Note: the PDK is modified. The flow below ran on IHP SG13G2 with a modified .lib file, in which the cells' delays, pin capacitances and power were randomly rescaled. The results are therefore not those of the original IHP SG13G2. The other PDK files (.lef, .gds, wire RC) are unchanged.

`config.mk`:
```
export PLATFORM = ihp-sg13g2
export DESIGN_NAME = wb_rr_arbiter
export DESIGN_NICKNAME = d
export VERILOG_FILES = /design/src/rtl/wb_arb_pkg.sv /design/src/rtl/wb_arb_watchdog.sv /design/src/rtl/wb_rr_arbiter.sv
export SDC_FILE = /design/constraint.sdc
export NUM_CORES = 1
export LEC_CHECK = 0
export ABC_CLOCK_PERIOD_IN_PS = 2100
export BUFFER_PORTS_ARGS = -buffer_cell sg13g2_buf_4
export CAP_MARGIN = 20
export CORE_MARGIN = 20
export CORE_UTILIZATION = 40
export CTS_CLUSTER_DIAMETER = 200
export DETAILED_ROUTE_END_ITERATION = 8
export LIB_FILES = /design/modified/sg13g2_stdcell_typ_1p20V_25C.lib
export SLEW_MARGIN = 20
export SYNTH_ARGS = -nofsm -noshare
export SYNTH_HDL_FRONTEND = slang
export SYNTH_SLANG_ARGS = --single-unit
```
`constraint.sdc`:
```
create_clock -name clk -period 2.1 [get_ports clk]
set_input_delay 0.315 -clock clk [delete_from_list [all_inputs] [get_ports clk]]
set_output_delay 0.315 -clock clk [all_outputs]
set_load 0.01 [all_outputs]
```
`src/rtl/wb_arb_pkg.sv`:
```
// ----------------------------------------------------------------------------
// wb_arb_pkg
//   Shared types and helpers for the per-slave Wishbone round-robin arbiter.
//   - arb_state_e : arbiter FSM states (IDLE, BUSY, TOUT).
//   - rr_pick()   : round-robin search. It returns the first requesting index
//                   after last_idx, wrapping modulo n_master.
//   The helper works on a fixed maximum width (MAX_MASTER). Callers zero-extend
//   their request vector and slice the returned index down to their own width.
// ----------------------------------------------------------------------------
package wb_arb_pkg;

    localparam int unsigned MAX_MASTER = 16;
    localparam int unsigned MAX_IDX_W  = 4;

    typedef enum logic [1:0] {
        IDLE = 2'd0,
        BUSY = 2'd1,
        TOUT = 2'd2
    } arb_state_e;

    typedef struct packed {
        logic                 found;
        logic [MAX_IDX_W-1:0] idx;
    } rr_pick_t;

    // Candidates are visited in the order last_idx+1, last_idx+2, ... with
    // wrap-around. last_idx itself is visited last. n_master must be >= 1.
    function automatic rr_pick_t rr_pick(input logic [MAX_MASTER-1:0] req,
                                         input int unsigned           n_master,
                                         input int unsigned           last_idx);
        rr_pick_t    res;
        int unsigned cand;
        res = '{found: 1'b0, idx: '0};
        for (int unsigned k = 1; k <= MAX_MASTER; k++) begin
            cand = (last_idx + k) % n_master;
            if ((k <= n_master) && !res.found && req[cand[MAX_IDX_W-1:0]]) begin
                res.found = 1'b1;
                res.idx   = cand[MAX_IDX_W-1:0];
            end
        end
        return res;
    endfunction

endpackage

```
`src/rtl/wb_arb_watchdog.sv`:
```
// ----------------------------------------------------------------------------
// wb_arb_watchdog
//   Bus-timeout counter for one arbiter instance.
//   Ports:
//     clk       in   system clock
//     rstn_i    in   asynchronous active-low reset
//     en_i      in   current cycle is a stalled cycle (STB high, no ACK/ERR)
//     clr_i     in   restart the count (ACK, ERR, STB low, or not busy)
//     expire_o  out  this stalled cycle is the TIMEOUT_CYCLES-th in a row
//     tout_o    out  registered one-cycle pulse that follows expire_o
//   expire_o fires during the stalled cycle that completes the threshold. An
//   ACK in that same cycle drops en_i, so ACK wins over the timeout.
//   TIMEOUT_CYCLES = 0 disables expiry.
// ----------------------------------------------------------------------------
module wb_arb_watchdog #(
    parameter int unsigned TIMEOUT_CYCLES = 256,
    parameter int unsigned CNT_W          = 9
) (
    input  logic clk,
    input  logic rstn_i,
    input  logic en_i,
    input  logic clr_i,
    output logic expire_o,
    output logic tout_o
);

    localparam logic [CNT_W-1:0] LAST_CNT =
        (TIMEOUT_CYCLES == 0) ? '0 : CNT_W'(TIMEOUT_CYCLES - 1);

    logic [CNT_W-1:0] cnt_q, cnt_d;
    logic             tout_q, tout_d;

    assign expire_o = (TIMEOUT_CYCLES != 0) && en_i && (cnt_q == LAST_CNT);
    assign tout_o   = tout_q;

    // NOTE: every signal written here gets a default first, so no path
    // leaves it unassigned and no latch is inferred.
    always_comb begin
        cnt_d  = cnt_q;
        tout_d = expire_o;
        if (clr_i || expire_o) begin
            cnt_d = '0;
        end else if (en_i) begin
            cnt_d = cnt_q + CNT_W'(1);
        end
    end

    // NOTE: state registers use non-blocking assignments so that every flop
    // samples the values from before the clock edge.
    always_ff @(posedge clk or negedge rstn_i) begin
        if (!rstn_i) begin
            cnt_q  <= '0;
            tout_q <= 1'b0;
        end else begin
            cnt_q  <= cnt_d;
            tout_q <= tout_d;
        end
    end

endmodule

```
`src/rtl/wb_rr_arbiter.sv`:
```
// ----------------------------------------------------------------------------
// wb_rr_arbiter
//   Round-robin arbiter that shares one Wishbone slave port among N_MASTER
//   masters (N_MASTER <= 16). The grant is held for a whole CYC burst. A
//   watchdog ends transfers that stall for too long with a forced error.
//   Ports:
//     clk          in   system clock
//     rstn_i       in   asynchronous active-low reset
//     req_cyc_i    in   per-master CYC, already decoded for this slave
//     req_stb_i    in   per-master STB, already decoded for this slave
//     slv_ack_i    in   slave ACK
//     slv_err_i    in   slave ERR
//     gnt_o        out  one-hot grant, zero when idle
//     gnt_idx_o    out  binary index of the granted master (mux select)
//     gnt_valid_o  out  a grant is active
//     tout_err_o   out  one-cycle forced ERR for the granted master
//     slv_cyc_o    out  CYC toward the slave (suppressed after a timeout)
// ----------------------------------------------------------------------------
module wb_rr_arbiter
    import wb_arb_pkg::*;
#(
    parameter int unsigned N_MASTER       = 4,
    parameter int unsigned TIMEOUT_CYCLES = 256,
    parameter int unsigned CNT_W          = 9
) (
    input  logic                        clk,
    input  logic                        rstn_i,
    input  logic [N_MASTER-1:0]         req_cyc_i,
    input  logic [N_MASTER-1:0]         req_stb_i,
    input  logic                        slv_ack_i,
    input  logic                        slv_err_i,
    output logic [N_MASTER-1:0]         gnt_o,
    output logic [$clog2(N_MASTER)-1:0] gnt_idx_o,
    output logic                        gnt_valid_o,
    output logic                        tout_err_o,
    output logic                        slv_cyc_o
);

    localparam int unsigned IDX_W = $clog2(N_MASTER);

    arb_state_e             state_q, state_d;
    logic [IDX_W-1:0]       gnt_idx_q, gnt_idx_d;
    logic [IDX_W-1:0]       last_idx_q, last_idx_d;
    logic                   gnt_valid_q, gnt_valid_d;

    logic [MAX_MASTER-1:0]  req_ext, req_rel;
    rr_pick_t               pick_idle, pick_rel;
    logic                   cyc_gnt, stb_gnt;
    logic                   wd_en, wd_expire, wd_tout;
    logic                   unused_pick_bits;

    // Only CYC takes part in arbitration. When a grant is released, the
    // releasing master is masked out so it cannot win again at once.
    always_comb begin
        req_ext                         = '0;
        req_ext[N_MASTER-1:0]           = req_cyc_i;
        req_rel                         = req_ext;
        req_rel[MAX_IDX_W'(gnt_idx_q)]  = 1'b0;
    end

    assign pick_idle = rr_pick(req_ext, N_MASTER, 32'(last_idx_q));
    assign pick_rel  = rr_pick(req_rel, N_MASTER, 32'(gnt_idx_q));

    // The index bits above IDX_W are always zero for N_MASTER masters.
    assign unused_pick_bits = ^{pick_idle.idx, pick_rel.idx};

    assign cyc_gnt = req_cyc_i[gnt_idx_q];
    assign stb_gnt = req_stb_i[gnt_idx_q];

    // A stall counts only while BUSY. In TOUT, late ACK/ERR are ignored and
    // the count stays cleared.
    assign wd_en = (state_q == BUSY) && cyc_gnt && stb_gnt && !slv_ack_i && !slv_err_i;

    wb_arb_watchdog #(
        .TIMEOUT_CYCLES (TIMEOUT_CYCLES),
        .CNT_W          (CNT_W)
    ) u_watchdog (
        .clk      (clk),
        .rstn_i   (rstn_i),
        .en_i     (wd_en),
        .clr_i    (!wd_en),
        .expire_o (wd_expire),
        .tout_o   (wd_tout)
    );

    always_comb begin
        state_d     = state_q;
        gnt_idx_d   = gnt_idx_q;
        gnt_valid_d = gnt_valid_q;
        last_idx_d  = last_idx_q;
        unique case (state_q)
            IDLE: begin
                if (pick_idle.found) begin
                    state_d     = BUSY;
                    gnt_idx_d   = pick_idle.idx[IDX_W-1:0];
                    gnt_valid_d = 1'b1;
                end
            end
            BUSY, TOUT: begin
                if (!cyc_gnt) begin
                    // Release and re-arbitrate in the same cycle, so there is
                    // no dead cycle between back-to-back owners.
                    last_idx_d = gnt_idx_q;
                    if (pick_rel.found) begin
                        state_d   = BUSY;
                        gnt_idx_d = pick_rel.idx[IDX_W-1:0];
                    end else begin
                        state_d     = IDLE;
                        gnt_idx_d   = '0;
                        gnt_valid_d = 1'b0;
                    end
                end else if ((state_q == BUSY) && wd_expire) begin
                    state_d = TOUT;
                end
            end
            default: begin
                state_d     = IDLE;
                gnt_idx_d   = '0;
                gnt_valid_d = 1'b0;
            end
        endcase
    end

    always_ff @(posedge clk or negedge rstn_i) begin
        if (!rstn_i) begin
            state_q     <= IDLE;
            gnt_idx_q   <= '0;
            gnt_valid_q <= 1'b0;
            last_idx_q  <= IDX_W'(N_MASTER - 1);
        end else begin
            state_q     <= state_d;
            gnt_idx_q   <= gnt_idx_d;
            gnt_valid_q <= gnt_valid_d;
            last_idx_q  <= last_idx_d;
        end
    end

    always_comb begin
        gnt_o = '0;
        if (gnt_valid_q) begin
            gnt_o[gnt_idx_q] = 1'b1;
        end
    end

    assign gnt_idx_o   = gnt_idx_q;
    assign gnt_valid_o = gnt_valid_q;
    assign tout_err_o  = wd_tout;
    assign slv_cyc_o   = gnt_valid_q && cyc_gnt && (state_q != TOUT);

endmodule

```
`ihp-sg13g2_excerpts/config.mk`:
```
# From ihp-sg13g2/config.mk (excerpt)
# The design's config.mk overrides what is set with ?=.
export DONT_USE_CELLS += \
sg13g2_lgcp_1 \
sg13g2_sighold \
sg13g2_slgcp_1 \
sg13g2_dfrbp_2
export IO_PLACER_V ?= Metal2
export IO_PLACER_H ?= Metal3
export MIN_ROUTING_LAYER    ?= Metal2
export MAX_ROUTING_LAYER    ?= Metal5
```
`ihp-sg13g2_excerpts/tech.lef`:
```
# From ihp-sg13g2/lef/sg13g2_tech.lef (excerpt)
LAYER Metal1
  TYPE ROUTING ;
  DIRECTION HORIZONTAL ;
  PITCH 0.42 ;
  WIDTH 0.16 ;
END Metal1
LAYER Metal2
  TYPE ROUTING ;
  DIRECTION VERTICAL ;
  PITCH 0.48 ;
  WIDTH 0.20 ;
END Metal2
LAYER Metal3
  TYPE ROUTING ;
  DIRECTION HORIZONTAL ;
  PITCH 0.42 ;
  WIDTH 0.20 ;
END Metal3
LAYER Metal4
  TYPE ROUTING ;
  DIRECTION VERTICAL ;
  PITCH 0.48 ;
  WIDTH 0.20 ;
END Metal4
LAYER Metal5
  TYPE ROUTING ;
  DIRECTION HORIZONTAL ;
  PITCH 0.42 ;
  WIDTH 0.20 ;
END Metal5
# From ihp-sg13g2/lef/sg13g2_stdcell.lef (excerpt)
SITE CoreSite
  CLASS CORE ;
  SIZE 0.48 BY 3.78 ;
END CoreSite
```
`ihp-sg13g2_excerpts/setRC.tcl`:
```
# From ihp-sg13g2/setRC.tcl (excerpt)
# Resistance in kohm and capacitance in pF, per um of wire. Final timing uses extracted values instead.
set_layer_rc -layer Metal2 -resistance 2.53519E-03 -capacitance 1.69121E-04
set_layer_rc -layer Metal3 -resistance 1.54329E-03 -capacitance 1.82832E-04
set_layer_rc -layer Metal4 -resistance 6.31424E-04 -capacitance 1.66454E-04
set_layer_rc -layer Metal5 -resistance 6.84051E-04 -capacitance 8.57431E-05
set_wire_rc -signal -resistance 2.07259E-03 -capacitance 1.73072E-04
set_wire_rc -clock -resistance 2.48603E-03 -capacitance 1.44812E-04
```
`ihp-sg13g2_excerpts/modified/cells.lib`:
```
/* modified .lib (not the original values) */
/* Excerpt of the modified library that the flow read. Cells: for some kinds of gate, the type with
   the most instances after synthesis of the first run. It also covers part of the worst setup path
   after synthesis of the first run. Delay tables are given for some arcs of that path, cut to the
   rows and columns near its slews and loads. Where several tables fit an arc's edges, the slowest
   sets its delay; tables that set no delay on this path are left out. The other tables are samples,
   cut to their first index points. Other cells, attributes and tables are omitted. */
/* /design/modified/sg13g2_stdcell_typ_1p20V_25C.lib (modified) */
library (sg13g2_stdcell_typ_1p20V_25C) {
  delay_model : table_lookup;
  capacitive_load_unit (1,pf);
  leakage_power_unit : "1pW";
  time_unit : "1ns";
  voltage_unit : "1V";
  nom_voltage : 1.2;
  power_lut_template (POWER_7x7ds1) {
    variable_1 : input_transition_time;
    variable_2 : total_output_net_capacitance;
  }
  lu_table_template (TIMING_DELAY_7x7ds1) {
    variable_1 : input_net_transition;
    variable_2 : total_output_net_capacitance;
  }
  power_lut_template (passive_POWER_7x1ds1) {
    variable_1 : input_transition_time;
  }
  cell (sg13g2_a21o_1) {
    area : 12.7008;
    pin (X) {
      direction : "output";
      function : "((A1*A2)+B1)";
      timing () {
        related_pin : "B1";
        timing_sense : positive_unate;
        timing_type : combinational;
        when : "(A1 * !A2)";
        cell_rise (TIMING_DELAY_7x7ds1) {
          index_1 ("0.0186, 0.0966, 0.174");
          index_2 ("0.001, 0.0234");
          values ( \
            "0.0703489, 0.158512", \
            "0.115642, 0.20588", \
            "0.143906, 0.237248" \
          );
        }
      }
    }
    pin (A1) {
      direction : "input";
      capacitance : 0.00288063;
    }
    pin (A2) {
      direction : "input";
      capacitance : 0.00297578;
    }
    pin (B1) {
      direction : "input";
      capacitance : 0.00278953;
    }
  }
  cell (sg13g2_a21oi_1) {
    area : 9.072;
    cell_leakage_power : 161.413;
    pin (Y) {
      direction : "output";
      function : "!((A1*A2)+B1)";
    }
    pin (A1) {
      direction : "input";
      capacitance : 0.00319476;
    }
    pin (A2) {
      direction : "input";
      capacitance : 0.00323246;
    }
    pin (B1) {
      direction : "input";
      capacitance : 0.00305099;
    }
  }
  cell (sg13g2_and2_1) {
    area : 9.072;
    cell_leakage_power : 189.902;
    pin (X) {
      direction : "output";
      function : "(A*B)";
      timing () {
        related_pin : "A";
        timing_sense : positive_unate;
        timing_type : combinational;
        cell_rise (TIMING_DELAY_7x7ds1) {
          index_1 ("0.0186, 0.0966, 0.174");
          index_2 ("0.001, 0.0234, 0.039");
          values ( \
            "0.0835348, 0.170203, 0.225269", \
            "0.124094, 0.211989, 0.266959", \
            "0.15071, 0.239646, 0.2949" \
          );
        }
      }
    }
    pin (A) {
      direction : "input";
      capacitance : 0.00312735;
    }
    pin (B) {
      direction : "input";
      capacitance : 0.00311943;
    }
  }
  cell (sg13g2_buf_16) {
    area : 45.36;
    pin (X) {
      direction : "output";
      function : "A";
      timing () {
        related_pin : "A";
        timing_sense : positive_unate;
        timing_type : combinational;
        cell_fall (TIMING_DELAY_7x7ds1) {
          index_1 ("0.0186, 0.0966, 0.174, 0.3294");
          index_2 ("0.001, 0.3744, 0.624");
          values ( \
            "0.0997342, 0.204705, 0.261193", \
            "0.158248, 0.265263, 0.321612", \
            "0.197099, 0.30734, 0.363879", \
            "0.253293, 0.371183, 0.42787" \
          );
        }
      }
    }
    pin (A) {
      direction : "input";
      capacitance : 0.0197779;
    }
  }
  cell (sg13g2_buf_2) {
    area : 9.072;
    cell_leakage_power : 265.056;
    pin (X) {
      direction : "output";
      function : "A";
    }
    pin (A) {
      direction : "input";
      capacitance : 0.00303834;
    }
  }
  cell (sg13g2_dfrbpq_1) {
    area : 48.9888;
    cell_leakage_power : 724.933;
    pin (Q) {
      direction : "output";
      function : "IQ";
      timing () {
        related_pin : "CLK";
        timing_sense : non_unate;
        timing_type : rising_edge;
        cell_fall (TIMING_DELAY_7x7ds1) {
          index_1 ("0.0186, 0.0966");
          index_2 ("0.0234, 0.039");
          values ( \
            "0.242577, 0.282728", \
            "0.286349, 0.326659" \
          );
        }
      }
    }
    pin (CLK) {
      direction : "input";
      capacitance : 0.00340671;
      internal_power () {
        rise_power (passive_POWER_7x1ds1) {
          index_1 ("0.0186, 0.0966");
          values ( \
            "0.0169016, 0.0163106" \
          );
        }
      }
    }
    pin (D) {
      direction : "input";
      capacitance : 0.00174613;
    }
    pin (RESET_B) {
      direction : "input";
      capacitance : 0.00625659;
    }
    ff (IQ,IQN) {
      clear : "RESET_B'";
      clocked_on : "CLK";
      next_state : "D";
    }
  }
  cell (sg13g2_inv_1) {
    area : 5.4432;
    cell_leakage_power : 124.746;
    pin (Y) {
      direction : "output";
      function : "!(A)";
    }
    pin (A) {
      direction : "input";
      capacitance : 0.00441587;
    }
  }
  cell (sg13g2_inv_8) {
    area : 18.144;
    pin (Y) {
      direction : "output";
      function : "!(A)";
      timing () {
        related_pin : "A";
        timing_sense : negative_unate;
        timing_type : combinational;
        cell_rise (TIMING_DELAY_7x7ds1) {
          index_1 ("0.0186, 0.0966, 0.174");
          index_2 ("0.001, 0.1872");
          values ( \
            "0.0321734, 0.166717", \
            "0.0591977, 0.25022", \
            "0.0721085, 0.316506" \
          );
        }
      }
    }
    pin (A) {
      direction : "input";
      capacitance : 0.0345741;
    }
  }
  cell (sg13g2_mux4_1) {
    area : 38.1024;
    cell_leakage_power : 571.919;
    pin (X) {
      direction : "output";
      function : "(A0*(!S0*!S1))+(A1*(S0*!S1))+(A2*(!S0*S1))+(A3*(S0*S1))";
      timing () {
        related_pin : "S0";
        timing_sense : negative_unate;
        timing_type : combinational;
        when : "(A2 * !A3 * S1)";
        cell_fall (TIMING_DELAY_7x7ds1) {
          index_1 ("0.0186, 0.0966");
          index_2 ("0.001, 0.0234");
          values ( \
            "0.296149, 0.419184", \
            "0.356331, 0.479151" \
          );
        }
      }
      internal_power () {
        related_pin : "S1";
        rise_power (POWER_7x7ds1) {
          index_1 ("0.0186, 0.0966");
          index_2 ("0.001, 0.0234, 0.039");
          values ( \
            "0.0103367, 0.0107526, 0.0108161", \
            "0.0107445, 0.0112483, 0.0112813" \
          );
        }
      }
    }
    pin (A0) {
      direction : "input";
      capacitance : 0.00308846;
    }
    pin (A1) {
      direction : "input";
      capacitance : 0.00306331;
    }
    pin (A2) {
      direction : "input";
      capacitance : 0.00308697;
    }
    pin (A3) {
      direction : "input";
      capacitance : 0.00315552;
    }
    pin (S0) {
      direction : "input";
      capacitance : 0.00915615;
    }
    pin (S1) {
      direction : "input";
      capacitance : 0.00557004;
    }
  }
  cell (sg13g2_nand2_1) {
    area : 7.2576;
    cell_leakage_power : 202.302;
    pin (Y) {
      direction : "output";
      function : "!(A*B)";
      timing () {
        related_pin : "A";
        timing_sense : negative_unate;
        timing_type : combinational;
        cell_rise (TIMING_DELAY_7x7ds1) {
          index_1 ("0.0186, 0.0966, 0.174");
          index_2 ("0.001, 0.0234");
          values ( \
            "0.027716, 0.10597", \
            "0.0533208, 0.158006", \
            "0.0660987, 0.199236" \
          );
        }
      }
    }
    pin (A) {
      direction : "input";
      capacitance : 0.00297251;
    }
    pin (B) {
      direction : "input";
      capacitance : 0.00306746;
    }
  }
  cell (sg13g2_nor2_1) {
    area : 7.2576;
    cell_leakage_power : 164.189;
    pin (Y) {
      direction : "output";
      function : "!(A+B)";
      internal_power () {
        related_pin : "B";
        rise_power (POWER_7x7ds1) {
          index_1 ("0.0186, 0.0966, 0.174");
          index_2 ("0.001, 0.0234, 0.039");
          values ( \
            "0.00362848, 0.00430715, 0.00431122", \
            "0.00349298, 0.0038957, 0.0039534", \
            "0.00374328, 0.00385977, 0.0038907" \
          );
        }
      }
    }
    pin (A) {
      direction : "input";
      capacitance : 0.00407451;
    }
    pin (B) {
      direction : "input";
      capacitance : 0.00391154;
    }
  }
  cell (sg13g2_nor4_2) {
    area : 21.7728;
    pin (Y) {
      direction : "output";
      function : "!(A+B+C+D)";
      timing () {
        related_pin : "C";
        timing_sense : negative_unate;
        timing_type : combinational;
        cell_rise (TIMING_DELAY_7x7ds1) {
          index_1 ("0.0186, 0.0966");
          index_2 ("0.001, 0.0468");
          values ( \
            "0.118936, 0.476458", \
            "0.149715, 0.510418" \
          );
        }
      }
    }
    pin (A) {
      direction : "input";
      capacitance : 0.0077169;
    }
    pin (B) {
      direction : "input";
      capacitance : 0.00766099;
    }
    pin (C) {
      direction : "input";
      capacitance : 0.00760056;
    }
    pin (D) {
      direction : "input";
      capacitance : 0.00741552;
    }
  }
  cell (sg13g2_o21ai_1) {
    area : 9.072;
    cell_leakage_power : 154.501;
    pin (Y) {
      direction : "output";
      function : "!((A1+A2)*B1)";
      timing () {
        related_pin : "A1";
        timing_sense : negative_unate;
        timing_type : combinational;
        cell_rise (TIMING_DELAY_7x7ds1) {
          index_1 ("0.0186, 0.0966, 0.174");
          index_2 ("0.001, 0.0234, 0.039");
          values ( \
            "0.116973, 0.391347, 0.579222", \
            "0.16686, 0.448056, 0.636426", \
            "0.199297, 0.496589, 0.685648" \
          );
        }
      }
    }
    pin (A1) {
      direction : "input";
      capacitance : 0.00498989;
    }
    pin (A2) {
      direction : "input";
      capacitance : 0.00494409;
    }
    pin (B1) {
      direction : "input";
      capacitance : 0.00475025;
    }
  }
  cell (sg13g2_or2_1) {
    area : 9.072;
    cell_leakage_power : 178.087;
    pin (X) {
      direction : "output";
      function : "(A+B)";
    }
    pin (A) {
      direction : "input";
      capacitance : 0.00259219;
    }
    pin (B) {
      direction : "input";
      capacitance : 0.00241198;
    }
  }
  cell (sg13g2_or4_1) {
    area : 14.5152;
    pin (X) {
      direction : "output";
      function : "(A+B+C+D)";
      timing () {
        related_pin : "C";
        timing_sense : positive_unate;
        timing_type : combinational;
        cell_fall (TIMING_DELAY_7x7ds1) {
          index_1 ("0.0186, 0.0966, 0.174");
          index_2 ("0.001, 0.0234");
          values ( \
            "0.184524, 0.280693", \
            "0.21297, 0.309849", \
            "0.236686, 0.334513" \
          );
        }
      }
    }
    pin (A) {
      direction : "input";
      capacitance : 0.00271724;
    }
    pin (B) {
      direction : "input";
      capacitance : 0.00262201;
    }
    pin (C) {
      direction : "input";
      capacitance : 0.00258761;
    }
    pin (D) {
      direction : "input";
      capacitance : 0.0025014;
    }
  }
  cell (sg13g2_xnor2_1) {
    area : 14.5152;
    cell_leakage_power : 288.255;
    pin (Y) {
      direction : "output";
      function : "!(A^B)";
      timing () {
        related_pin : "A";
        timing_sense : non_unate;
        timing_type : combinational;
        cell_rise (TIMING_DELAY_7x7ds1) {
          index_1 ("0.0186, 0.0966");
          index_2 ("0.001, 0.0234");
          values ( \
            "0.0745227, 0.255389", \
            "0.112255, 0.299459" \
          );
        }
      }
    }
    pin (A) {
      direction : "input";
      capacitance : 0.00820781;
    }
    pin (B) {
      direction : "input";
      capacitance : 0.00742893;
    }
  }
}
```
The following results are with the modified .lib, not the original.
# After elaboration in Yosys (flattened, before gate mapping)
# Index checks and enable logic that the tools add are counted.
# op_classes
n_addsub,9
order_cmp,12
n_eq_ne,8
mux,48
n_bitwise,3
n_reduce_logical,33
# ops
cell,count
$lt A2 B5 Y1 const B,9
$mux W5,8
$bmux W1 S2,10
$mux W9,2
$logic_and A1 B1 Y1,16
$mux W1,16
$mux W2,6
$add A9 B1 Y9 const B,1
$eq A9 B8 Y1 const B,1
$logic_not A1 Y1,9
$add A2 B1 Y2 const B,4
$add A2 B2 Y2 const B,4
$ne A2 B2 Y1 const B,4
$pmux W2 S2,2
$reduce_and A2 Y1,3
$and A4 B4 Y4,1
$demux W1 S2,2
$ge A2 B1 Y1 const B,2
$mux W4,1
$not A4 Y4,1
$lt A2 B3 Y1 const B,1
$ne A3 B3 Y1 const B,1
$reduce_and A3 Y1,1
$eq A2 B1 Y1 const B,1
7 further kinds,7
# totals
reg_bits,17
inputBits,12

# Depth between registers and ports, before layout
# Gate-level depths: netlist of the first run.
# logic_depth
depth_word,21
ltp_mapped,7
depth_no_buf,5

# Hierarchy
# Synthesis of the first run repeated with hierarchy kept, for this count alone.
# hier_totals
hier_cells,143
hier_area_um2,2141.0
# by_module_without_submodules
mod,instances,cells_each,area_per_inst_um2,seq_area_each_um2
wb_rr_arbiter,1,97,1273.7,342.9
wb_arb_watchdog,1,46,867.3,489.9

# Worst setup path before layout of the first run
# OpenSTA, ideal clock, no wires.
# synth_path
kind,register to register
start,reg gnt_idx_q[1] (netlist: gnt_idx_o[1])
end,reg state_q[1]
setup_time_ns,0.140
arrival_time_ns,1.518
slack_ns,0.442
path_stages_with_launch,8
path_buffers,2
period_less_slack_ns,1.658
path_cell_list,dfrbpq_1 buf_16 inv_8 mux4_1 or4_1 buf_4 nor4_2 a21o_1
# synth_between
elab_chain_len,10
# synth_rtl
element,line_no,rtl
"start, declared",wb_rr_arbiter.sv:42,"logic [IDX_W-1:0] gnt_idx_q, gnt_idx_d;"
"start signal, assigned",wb_rr_arbiter.sv:132,gnt_idx_q <= gnt_idx_d;
$bmux W1 S2,wb_rr_arbiter.sv:67,assign cyc_gnt = req_cyc_i[gnt_idx_q];
$mux W1 (implied by the code),wb_rr_arbiter.sv:67,
$logic_and A1 B1 Y1,wb_rr_arbiter.sv:72,assign wd_en = (state_q == BUSY) && cyc_gnt && stb_gnt && !slv_ack_i && !slv_err_i;
$logic_and A1 B1 Y1 (*) (3 in series),wb_rr_arbiter.sv:72,
$logic_and A1 B1 Y1 (*),wb_arb_watchdog.sv:33,assign expire_o = (TIMEOUT_CYCLES != 0) && en_i && (cnt_q == LAST_CNT);
named net u_watchdog.expire_o,wb_arb_watchdog.sv:23,"output logic expire_o,"
$logic_and A1 B1 Y1 (*),wb_rr_arbiter.sv:112,end else if ((state_q == BUSY) && wd_expire) begin
$ne A3 B3 Y1 (no source line) (*),--,
$reduce_and A2 Y1 (no source line) (*),--,
"end signal, assigned",wb_rr_arbiter.sv:131,state_q <= state_d;
"end, declared",wb_rr_arbiter.sv:41,"arb_state_e state_q, state_d;"
# Mark *: on every way through the listed nets, which the timed path passes. The rest lies on a longest branch. The select of a mux whose other input is x is not followed.
# A chain may end at the register's enable or synchronous reset.

# Worst setup path after layout of the first run
# layout_path
start,in req_cyc_i[3]
end,out slv_cyc_o
# layout_between
elab_chain_len,4
# layout_rtl
element,line_no,rtl
"start, declared",wb_rr_arbiter.sv:28,"input logic [N_MASTER-1:0] req_cyc_i,"
$bmux W1 S2,wb_rr_arbiter.sv:67,
$mux W1 (implied by the code),wb_rr_arbiter.sv:67,
$logic_and A1 B1 Y1 (2 in series),wb_rr_arbiter.sv:148,assign slv_cyc_o = gnt_valid_q && cyc_gnt && (state_q != TOUT);
"end, declared",wb_rr_arbiter.sv:36,output logic slv_cyc_o
# No other way between the ends. The select of a mux whose other input is x is not followed.

# Cells and area after synthesis of the first run, for the excerpt's cell types
# synth_cells_by_type
cell_type,count,area_um2
nor2_1,21,152.4
dfrbpq_1,17,832.8
a21oi_1,12,108.9
nand2_1,12,87.1
o21ai_1,9,81.6
or2_1,6,54.4
buf_2,5,45.4
xnor2_1,4,58.1
mux4_1,3,114.3
and2_1,3,27.2
inv_1,3,16.3
a21o_1,2,25.4
buf_16,1,45.4
nor4_2,1,21.8
inv_8,1,18.1
or4_1,1,14.5
types not in the excerpt (15),34,373.7
total,135,2077.4

# Cell delays on the worst setup path before layout of the first run
# OpenSTA, ideal clock, no wires.
# synth_path_start
kind,register to register
launch_clk_at_ns,0.0000
# synth_path_arcs
cell_type,pins,edge_in_out,input_transition_ns,fanout,output_load_pF,cell_delay_ns,out_arrival_ns
dfrbpq_1,CLK to Q,rise to fall,0.0000,2,0.0294,0.2477,0.2477
buf_16,A to X,fall to fall,0.1121,10,0.0697,0.1859,0.4336
inv_8,A to Y,fall to rise,0.0505,5,0.0253,0.0638,0.4974
mux4_1,S0 to X,rise to fall,0.0514,2,0.0065,0.3516,0.8490
or4_1,C to X,fall to fall,0.0748,1,0.0041,0.2185,1.0674
buf_4,A to X,fall to fall,0.0507,5,0.0240,0.1484,1.2158
nor4_2,C to Y,fall to rise,0.0539,2,0.0046,0.1610,1.3768
a21o_1,B1 to X,rise to rise,0.1573,1,0.0017,0.1408,1.5177
# synth_path_end
arrival_time_ns,1.5177
t_required_ns,1.9597
slack_ns,0.4421

The following results are with the modified .lib, not the original.
==> impl_metrics.py, run 1 <==
metrics = {
    "yosys": {
        "synth_xor_area_share_pct": 5.590,
        "syn_inst": 135,
        "ys_ff_latch": 17,
        "synth_top_cell_by_area": "dfrbpq_1",
        "synth_ff_type": "dfrbpq_1",
        "synth_top_area_share_pct": 40.09,
        "synth-compound-area-share_pct": 12.84,
        "yosys_warnings": 1,
        "syn_area_um2": 2077,
        "synth.area.mux_share_pct": 6.376,
        "postSynthAreaPerCell_um2": 15.39,
        "ys_seq_area_share_pct": 40.09,
        "syn_nets": 147,
        "yosysUniqueCellTypes": 31,
        "synth_comb_area_leader": "simple AND/OR/NAND/NOR gates",
        "synth-simple-area-share_pct": 27.69,
        "synth.top_cells.by_area": "dfrbpq_1 (40%), nor2_1 (7.3%), mux4_1 (5.5%)",
    },
    "drt": {
        "wl_metal2_mm": 2.260,
        "wl_metal4_um": 42,
        "vias_per_cell": 6.200,
        "drtAntennaViolNets": 0,
        "vias": 1023,
        "drc_errors": 0,
        "drtIter0Drc": 35,
        "wire_per_inst_um": 23.80,
        "dr_wl_metal3_mm": 1.625,
        "first_pass_iters": 4,
        "wl_mm": 3.927,
    },
    "cts": {
        "cts_tree": "done",
        "cts.sinks": 17,
        "cts.repair.resized": 0,
        "cts-root-buf": "buf_4",
        "cts_buffers": 5,
        "insertion_delay_ps": 320,
        "clkTransAtPathRegs_ps": 60,
        "cts_buffer_depth": 2,
        "cts_max_level": 2,
    },
    "hold_path": {
        "min_path_type": "input port to asynchronous set/reset pin",
    },
    "power_and_ir_drop": {
        "p_per_area_nw_per_um2": 682.4,
        "p_sw_uw": 382.8,
        "comb_power_share_pct": 33.9,
        "p_int_uw": 1275,
        "leakagePower_uw": 0.3158,
        "seq_power_share_pct": 51.2,
        "switching_share_pct": 23.09,
        "ir_drop_mv": 4.250,
        "p_clk_share_pct": 14.9,
    },
    "setup_path": {
        "critPathKind": "input port to primary output",
        "cp_cell_sequence": "buf_4 -> buf_1 -> mux4_1 -> and2_1 -> buf_4",
        "cpMostUsedCell": "buf_4",
        "crit_required_ps": 1780,
        "slowest_stage": "mux4_1",
        "end_kind": "primary output",
        "critPathLaunchType": "input port",
        "cp_max_fo": 8,
        "crit_arrival_ps": 1570,
        "cpPeakStageDelay_ps": 480,
    },
    "placement": {
        "hpwl_mm": 3.216,
        "place_inst": 158,
        "place_congestion": 0.5484,
        "io_buffer_count": 20,
    },
    "sta": {
        "timing.final.crit_period_ps": 1885,
        "rsz0062_at_grt": "no",
        "finalSetupViolCount": 0,
        "fin_setup_tns_ps": 0,
        "final.period_utilization_pct": 89.76,
        "slew_headroom_pct": 80.24,
        "fanout_violations": 0,
        "clock_skew_ps": 6.207,
        "worstMarginPinSlew_ps": 495.4,
        "fmax_mhz": 530.5,
        "hold_violations": 0,
        "drv_slew": 0,
    },
    "grt": {
        "grt_pass1_wl_mm": 6.501,
        "grt_util_metal2_pct": 12.92,
        "grt_pass1_vias": 1027,
        "grt_antenna_before_repair": 0,
        "metal4_usage_pct": 0,
        "grt_overflow_total": 0,
        "gr-usage-all-layers_pct": 4.750,
        "grtUsagemetal3_pct": 6.895,
        "grt_start_max_net_pins": 9,
        "grt_busiest_layer": "Metal2",
    },
    "run": {
        "drv_cap": 0,
    },
    "final_layout": {
        "layout.nets": 176,
        "drive_gt1_share_pct": 18.79,
        "areaGrowthSynthToFinish_pct": 16.94,
        "diodes": 0,
        "instances_no_fill": 165,
    },
    "floorplan": {
        "num_rows": 18,
        "ioPinCount": 21,
        "dieArea_um2": 12560,
        "die_w_um": 112.1,
        "taps": 0,
        "start_util_pct": 42.69,
        "fp.coreArea_um2": 4866,
        "die_h_um": 112.1,
    },
    "outcome": {
        "outcome": "complete, no violations",
    },
}
area by class of cell:
class,count,area (um2)
multi-input combinational,105,1090
clock buffer,8,99.79
timing repair buffer,31,372.0
sequential,17,832.8
fill,297,2437
inverter,4,34.47
path summary, 6_finish.rpt:
path	start	end	slack (ps)	depth (start not counted)
worst max-delay path	req_cyc_i[3]	slv_cyc_o	220	5
min in group clk	slv_ack_i	u_watchdog.cnt_q[8]$_DFF_PN0_	340	3
worst min-delay path	rstn_i	u_watchdog.cnt_q[6]$_DFF_PN0_	270	1
max in group asynchronous	rstn_i	last_idx_q[1]$_DFFE_PN1P_	1440	2
worst max register to register	gnt_idx_o[1]$_DFFE_PN0P_	u_watchdog.cnt_q[3]$_DFF_PN0_	220	5
worst min register to register	u_watchdog.cnt_q[8]$_DFF_PN0_	u_watchdog.cnt_q[8]$_DFF_PN0_	400	1
cell usage in the layout (no fill, tap or decap):
master / netlist / layout
or3_1: 1 / 1
dfrbpq_1: 17 / 17
xnor2_1: 4 / 4
nand4_1: 1 / 1
a22oi_1: 2 / 2
a221oi_1: 2 / 2
inv_1: 3 / 3
mux2_1: 1 / 1
nor3_1: 6 / 6
nand3_1: 3 / 3
xor2_1: 4 / 4
and2_1: 3 / 3
nor2b_1: 3 / 3
buf_1: 2 / 10
nand2_1: 12 / 12
a21oi_1: 12 / 12
a21o_1: 2 / 2
or2_1: 6 / 6
or4_1: 1 / 1
and3_1: 1 / 1
and4_1: 1 / 1
buf_2: 5 / 4
o21ai_1: 9 / 9
buf_4: 1 / 25
mux4_1: 3 / 3
nor4_2: 1 / 1
nor2_1: 21 / 21
nand2b_1: 4 / 4
inv_8: 1 / 1
nor4_1: 2 / 2
worst max-delay path: cells and delay by family:
family | cells | cell delay (ps)
buffers and inverters | 3 | 600
multiplexers | 1 | 480
AND/OR/NAND/NOR | 1 | 180
what timing repair did:
action,in CTS,in global routing
hold buffers,0,0
setup buffers,0,0
endpoints found under the setup margin,0,1
power by group through the flow:
stage               sequential (uW)  combinational (uW)  clock (uW)
finish                          849                 563         246
detailed placement              847                 585           0
floorplan                       823                 441           0
CTS                             837                 582         252
global placement                847                 569           0
global route                    856                 605         266
sequential cells by signal (all words and copies together) (netlist names):
name / flops
state_q: 2
gnt_idx_o: 2
last_idx_q: 2
u_watchdog.cnt_q: 9
u_watchdog.tout_o: 1
gnt_valid_o: 1
synth_stat cells, types with 3 or more instances:
master,number
nor2_1,21
dfrbpq_1,17
a21oi_1,12
nand2_1,12
o21ai_1,9
nor3_1,6
or2_1,6
buf_2,5
nand2b_1,4
xnor2_1,4
xor2_1,4
and2_1,3
inv_1,3
mux4_1,3
nand3_1,3
nor2b_1,3
through the flow:
stage / hold WS (ps) / cell area, um2 / util (%) / total power (uW) / worst slack [ps]
4_1_cts: 259.2 / 2437 / 50.07 / 1672 / 53.63
3_3_place_gp: 371.1 / 2337 / 48.02 / 1416 / 229.5
3_5_place_dp: 374.7 / 2337 / 48.02 / 1433 / 228.1
6_report: 268.8 / 2429 / 49.93 / 1658 / 215.1
5_1_grt: 250.1 / 2429 / 49.93 / 1727 / 64.01
2_1_floorplan: 346.1 / 2077 / - / 1264 / 442.1
per-layer routing:
metal	share of wire (%)	vias to the layer above
Metal5	0	-
Metal4	1.1	0
Metal3	41	13
Metal2	58	470
Metal1	-	540
kinds of logic after synthesis:
group / after synthesis
AND/OR/NAND/NOR: 66
AO/OA/AOI/OAI: 27
flip-flops: 17
buffers and inverters: 13
XOR/XNOR: 8
multiplexers: 4
Power figures use the tool's default switching activity.
==> run 2: changes to the inputs <==
--- a/config.mk
+++ b/config.mk
@@ -5,6 +5,7 @@
 export SDC_FILE = /design/constraint.sdc
 export NUM_CORES = 1
 export LEC_CHECK = 0
+export ABC_AREA = 0
 export ABC_CLOCK_PERIOD_IN_PS = 2100
 export BUFFER_PORTS_ARGS = -buffer_cell sg13g2_buf_4
 export CAP_MARGIN = 20
@@ -16,4 +17,5 @@
 export SLEW_MARGIN = 20
 export SYNTH_ARGS = -nofsm -noshare
 export SYNTH_HDL_FRONTEND = slang
+export SYNTH_HIERARCHICAL = 1
 export SYNTH_SLANG_ARGS = --single-unit
The following results are with the modified .lib, not the original.
==> run 2 against run 1 <==
Net effect: final cell count is 9.7% higher; largest power group unchanged; final area is 6.6% higher; critical path depth is 2 higher; global-route usage is 0.10 points lower; non-clock buffer count is 7 higher.
==> impl_metrics.py, run 2 <==
metrics = {
    "yosys": {
        "ys_ff_latch": 17,
        "syn_area_um2": 2141,
        "ys_seq_area_share_pct": 38.90,
        "synth_common_cells": "dfrbpq_1 (17), nor2_1 (15), a21oi_1 (13)",
        "postSynthAreaPerCell_um2": 14.97,
        "synth_top_area_share_pct": 38.90,
        "syn_nets": 155,
        "synth_top_cell_by_area": "dfrbpq_1",
        "synth-compound-area-share_pct": 13.73,
        "synth_ff_type": "dfrbpq_1",
        "synth.area.mux_share_pct": 6.102,
        "yosys_warnings": 4,
        "synth-simple-area-share_pct": 26.86,
        "post-synth-top-count-cell": "dfrbpq_1",
        "syn_inst": 143,
        "yosysUniqueCellTypes": 29,
        "synth_comb_area_leader": "simple AND/OR/NAND/NOR gates",
        "synth.top_cells.by_area": "dfrbpq_1 (39%), a21oi_1 (5.5%), nor2_1 (5.1%)",
        "synth_xor_area_share_pct": 6.102,
    },
    "setup_path": {
        "cpPeakStageDelay_ps": 370,
        "critPathKind": "flop to flop",
        "path_delay_family": "simple AND/OR/NAND/NOR gates",
        "crit_arrival_ps": 2120,
        "slowest_stage": "mux4_1",
        "cp_cell_sequence": "mux4_1 -> and3_2 -> nand4_1 -> nor4_2 -> o21ai_1 -> nand2b_1 -> a221oi_1",
        "critPathLaunchType": "flop",
        "end_kind": "flop",
        "crit_buf_inv": 0,
        "cp_max_fo": 4,
        "crit_required_ps": 2260,
    },
    "sta": {
        "fanout_violations": 0,
        "final.period_utilization_pct": 93.56,
        "layout_setup_ws_ps": 135.2,
        "fin_setup_tns_ps": 0,
        "slew_headroom_pct": 82.81,
        "drv_slew": 0,
        "fin_hold_ws_ps": 227.0,
        "hold_violations": 0,
        "worstMarginPinSlew_ps": 431.1,
        "finalSetupViolCount": 0,
        "timing.final.crit_period_ps": 1965,
        "clock_skew_ps": 7.642,
        "fmax_mhz": 508.9,
    },
    "floorplan": {
        "fp.coreArea_um2": 4964,
        "num_rows": 18,
        "ioPinCount": 21,
        "die_h_um": 113.2,
        "taps": 0,
        "dieArea_um2": 12810,
        "die_w_um": 113.2,
        "start_util_pct": 43.13,
    },
    "power_and_ir_drop": {
        "power_uw": 1658,
        "seq_power_share_pct": 49.7,
        "p_per_area_nw_per_um2": 639.9,
        "p_sw_uw": 384.6,
        "p_int_uw": 1273,
        "comb_power_share_pct": 35.3,
        "ir_drop_mv": 3.964,
        "p_clk_share_pct": 15.0,
        "switching_share_pct": 23.20,
        "leakagePower_uw": 0.3161,
    },
    "cts": {
        "cts_buffers": 5,
        "cts_max_level": 2,
        "clkTransAtPathRegs_ps": 70,
        "cts.sinks": 17,
        "cts_tree": "done",
        "cts-root-buf": "buf_4",
        "cts_buffer_depth": 2,
        "insertion_delay_ps": 320,
    },
    "drt": {
        "vias_per_cell": 6.083,
        "vias": 1101,
        "first_pass_iters": 4,
        "drtIter0Drc": 60,
        "drtAntennaViolNets": 0,
        "drc_errors": 0,
        "wire_per_inst_um": 22.37,
        "wl_mm": 4.049,
    },
    "final_layout": {
        "layout.nets": 192,
        "diodes": 0,
        "largest_register_ffs": 9,
        "register_area_um2": 832.8,
        "layout_common_cells": "buf_4 (25), buf_1 (18), dfrbpq_1 (17)",
        "regMostFlops": "u_watchdog/cnt_q",
        "final_common_cell": "buf_4",
        "fin_util_pct": 52.19,
        "drive_gt1_share_pct": 21.55,
        "multi_input_comb_area_um2": 1163,
        "areaGrowthSynthToFinish_pct": 21.02,
        "fillers": 283,
    },
    "grt": {
        "grt_pass1_vias": 1081,
        "grt_start_max_net_pins": 9,
        "grt_overflow_total": 0,
        "grt_pass1_wl_mm": 6.451,
        "gr-usage-all-layers_pct": 4.650,
        "grt_antenna_before_repair": 0,
    },
    "placement": {
        "dpl_worst_slack_ps": 3.851,
        "place_congestion": 0.4860,
        "io_buffer_count": 20,
        "hpwl_mm": 3.272,
    },
    "outcome": {
        "outcome": "complete, no violations",
    },
    "hold_path": {
        "min_path_type": "input port to asynchronous set/reset pin",
    },
    "run": {
        "drv_cap": 0,
    },
}
## run 2: worst paths after layout
kind | from | to | slack, ps | cells after the start
worst max-delay path | gnt_idx_o[1]$_DFFE_PN0P_ | state_q[0]$_DFFE_PN0P_ | 140 | 7
worst min-delay path | rstn_i | u_watchdog/cnt_q[4]$_DFFE_PN0P_ | 230 | 1
worst max register to register | gnt_idx_o[1]$_DFFE_PN0P_ | state_q[0]$_DFFE_PN0P_ | 140 | 7
worst min register to register | u_watchdog/cnt_q[8]$_DFFE_PN0P_ | u_watchdog/cnt_q[8]$_DFFE_PN0P_ | 350 | 2
max in group asynchronous | rstn_i | gnt_idx_o[1]$_DFFE_PN0P_ | 1320 | 2
min in group clk | u_watchdog/cnt_q[8]$_DFFE_PN0P_ | u_watchdog/cnt_q[8]$_DFFE_PN0P_ | 350 | 2
## run 2: final cells by class
class                      instances  share of cell area (%)
multi-input combinational        106                   44.89
clock buffer                       8                   3.852
sequential                        17                   32.14
timing repair buffer              38                   16.25
inverter                          12                   2.871
## run 2: what timing repair did
action,CTS,global route
endpoints found under the setup margin,0,9
endpoints found under the hold margin,0,0
gates resized for setup,0,6
hold buffers,0,0
setup buffers,0,1
## run 2: logic make-up (layout without fill, tap and decap cells)
| logic type | count (synthesis) | after routing |
|---|---|---|
| xor+xnor | 9 | 9 |
| mux | 5 | 5 |
| flops | 17 | 17 |
| compound gates | 30 | 30 |
| buf+inv | 20 | 58 |
| simple gates | 62 | 62 |
## run 2: power by group through the flow
stage	combinational, uW	sequential, uW	clock [uW]
detailed placement	584	834	0
floorplan	392	827	0
global placement	578	835	0
finish	586	824	248
global route	630	830	272
CTS	585	822	252
## run 2: metal layers
| layer | track usage (%) | wire length (um) | part of all wire, % |
|---|---|---|---|
| Metal5 | 0 | 0 | 0 |
| Metal4 | 0 | 142 | 3.5 |
| Metal3 | 6.783 | 1604 | 40 |
| Metal2 | 12.57 | 2302 | 57 |
## run 2: per-stage QoR
| step | area (um2) | cells |
|---|---|---|
| global placement | 2446 | 172 |
| CTS | 2546 | 180 |
| global route | 2591 | 181 |
| floorplan | 2143 | 143 |
| detailed placement | 2446 | 172 |
| finish | 2591 | 181 |
==> run 3: changes to the inputs <==
--- a/config.mk
+++ b/config.mk
@@ -9,11 +9,14 @@
 export ABC_CLOCK_PERIOD_IN_PS = 2100
 export BUFFER_PORTS_ARGS = -buffer_cell sg13g2_buf_4
 export CAP_MARGIN = 20
-export CORE_MARGIN = 20
+export CELL_PAD_IN_SITES_DETAIL_PLACEMENT = 1
+export CELL_PAD_IN_SITES_GLOBAL_PLACEMENT = 1
 export CORE_UTILIZATION = 40
 export CTS_CLUSTER_DIAMETER = 200
 export DETAILED_ROUTE_END_ITERATION = 8
+export HOLD_SLACK_MARGIN = 0.05
 export LIB_FILES = /design/modified/sg13g2_stdcell_typ_1p20V_25C.lib
+export PLACE_DENSITY_LB_ADDON = 0.1
 export SLEW_MARGIN = 20
 export SYNTH_ARGS = -nofsm -noshare
 export SYNTH_HDL_FRONTEND = slang
The following results are with the modified .lib, not the original.
==> run 3 against run 2 <==
Net effect: clock-buffer cell count unchanged; via count up 1.1%; largest power group unchanged; clock skew about the same; combinational power down 0.9%; total power about the same; critical path depth unchanged; clock power about the same.
==> impl_metrics.py, run 3 (same netlist as run 2, synthesis figures left out) <==
metrics = {
    "setup_path": {
        "reg2reg_from": "gnt_idx_o[1]$_DFFE_PN0P_",
        "cp_max_fo": 5,
        "end_kind": "flop",
        "reg2reg_slack_ps": 120,
        "r2r_end": "u_watchdog/cnt_q[5]$_DFFE_PN0P_",
        "critPathLaunchType": "flop",
        "rr_worst_depth": 7,
        "critPathKind": "flop to flop",
        "crit_arrival_ps": 2150,
        "crit_required_ps": 2280,
    },
    "final_layout": {
        "diodes": 0,
        "areaGrowthSynthToFinish_pct": 20.76,
        "largest_register_ffs": 9,
        "instances_no_fill": 183,
        "fillers": 371,
        "drive_gt1_share_pct": 20.77,
        "layout.nets": 194,
        "fin_util_pct": 52.43,
        "regMostFlops": "u_watchdog/cnt_q",
        "layout_common_cells": "buf_4 (25), buf_1 (20), dfrbpq_1 (16)",
        "final_common_cell": "buf_4",
    },
    "drt": {
        "vias_per_cell": 6.082,
        "first_pass_iters": 4,
        "drc_errors": 0,
        "vias": 1113,
        "drtAntennaViolNets": 0,
        "wl_mm": 4.333,
        "wire_per_inst_um": 23.68,
        "drtIter0Drc": 58,
    },
    "cts": {
        "cts_max_level": 2,
        "insertion_delay_ps": 310,
        "cts-root-buf": "buf_4",
        "cts_tree": "done",
        "cts_buffer_depth": 2,
        "cts.sinks": 17,
        "postCtsHoldBufs": 0,
        "clkTransAtPathRegs_ps": 70,
        "cts_buffers": 5,
    },
    "placement": {
        "place_congestion": 0.5016,
        "hpwl_mm": 3.464,
        "io_buffer_count": 20,
        "place_inst": 174,
    },
    "sta": {
        "clock_skew_ps": 8.102,
        "slew_headroom_pct": 83.09,
        "timing.final.crit_period_ps": 1976,
        "worstMarginPinSlew_ps": 424.1,
        "hold_violations": 0,
        "rsz0062_at_grt": "yes",
        "fin_hold_ws_ps": 319.3,
        "drv_slew": 0,
        "fmax_mhz": 506.0,
        "final.period_utilization_pct": 94.11,
        "finalSetupViolCount": 0,
        "fanout_violations": 0,
    },
    "grt": {
        "gr-usage-all-layers_pct": 5.363,
        "grt_start_max_net_pins": 9,
        "grt_overflow_total": 0,
        "grt_pass1_wl_mm": 7.236,
        "grt_antenna_before_repair": 0,
        "grt_pass1_vias": 1208,
        "grt_util_metal2_pct": 12.96,
        "grtUsagemetal3_pct": 8.982,
        "metal4_usage_pct": 0,
        "grt_busiest_layer": "Metal2",
    },
    "floorplan": {
        "taps": 0,
        "ioPinCount": 21,
        "num_rows": 18,
        "die_w_um": 108.2,
        "start_util_pct": 43.41,
        "die_h_um": 108.2,
        "fp.coreArea_um2": 4932,
        "dieArea_um2": 11700,
    },
    "hold_path": {
        "min_path_type": "input port to asynchronous set/reset pin",
    },
    "run": {
        "drv_cap": 0,
    },
    "power_and_ir_drop": {
        "leakagePower_uw": 0.2667,
        "ir_drop_mv": 4.286,
        "power_uw": 1658,
        "p_per_area_nw_per_um2": 641.4,
    },
    "outcome": {
        "outcome": "complete, no violations",
    },
}
[run 3: changes by cell type in the layout (fill, tap and decap cells not counted), sizes merged]
cell  before  now
buf       46   48
[run 3: area by class of cell]
| type | instances | area [um2] | area share [%] |
|---|---|---|---|
| clock buffers | 8 | 99.79 | 3.860 |
| inverters | 12 | 70.76 | 2.737 |
| flip-flops and latches | 17 | 834.6 | 32.28 |
| repair buffers | 40 | 435.5 | 16.84 |
| multi-input cells | 106 | 1145 | 44.28 |
[run 3: repair_timing]
item,4_1_cts,5_1_grt
hold endpoints to repair,0,0
resized for setup,1,3
setup buffers,0,1
pin swaps,0,3
setup endpoints to repair,1,10
[run 3: power breakdown]
part	switching [uW]	internal, uW	total [uW]
Sequential	55.7	776	831
Clock	85.0	161	246
Combinational	245	336	581
Total	386	1270	1660
[run 3: through the flow]
step / setup slack (ps) / setup TNS, ps / cell area (um2)
after floorplan: 16.00 / 0 / 2143
after global placement: 58.43 / 0 / 2460
after detailed placement: -10.84 / -29.63 / 2460
after CTS: 18.09 / 0 / 2564
after global routing: -43.31 / -210.7 / 2586
final: 123.7 / 0 / 2586
[run 3: worst max path at each step]
stage                                        start                              end  slack (ps)  cells past startpoint
after floorplan           gnt_idx_o[1]$_DFFE_PN0P_           state_q[0]$_DFFE_PN0P_          20                      8
after global placement                req_cyc_i[1]  u_watchdog/cnt_q[5]$_DFFE_PN0P_          60                      8
after detailed placement              req_cyc_i[1]  u_watchdog/cnt_q[6]$_DFFE_PN0P_         -10                      8
after CTS                 gnt_idx_o[1]$_DFFE_PN0P_  u_watchdog/cnt_q[5]$_DFFE_PN0P_          20                      7
after global routing      gnt_idx_o[1]$_DFFE_PN0P_  u_watchdog/cnt_q[6]$_DFFE_PN0P_         -40                      7
final                     gnt_idx_o[1]$_DFFE_PN0P_  u_watchdog/cnt_q[5]$_DFFE_PN0P_         120                      7
[run 3: metal layers]
metal   routed length (um)  vias to the layer above
Metal1                   -                      595
Metal2                2230                      493
Metal3                2002                       23
Metal4                  94                        2
Metal5                   6                        -
[run 3: worst max-delay path, cell delays in order (launching register included)]
cell and delay, ps:
dfrbpq_2 280, mux4_1 370, and3_2 240, buf_1 230
nor2_2 150, nor3_1 260, xnor2_1 230, nor2_1 80
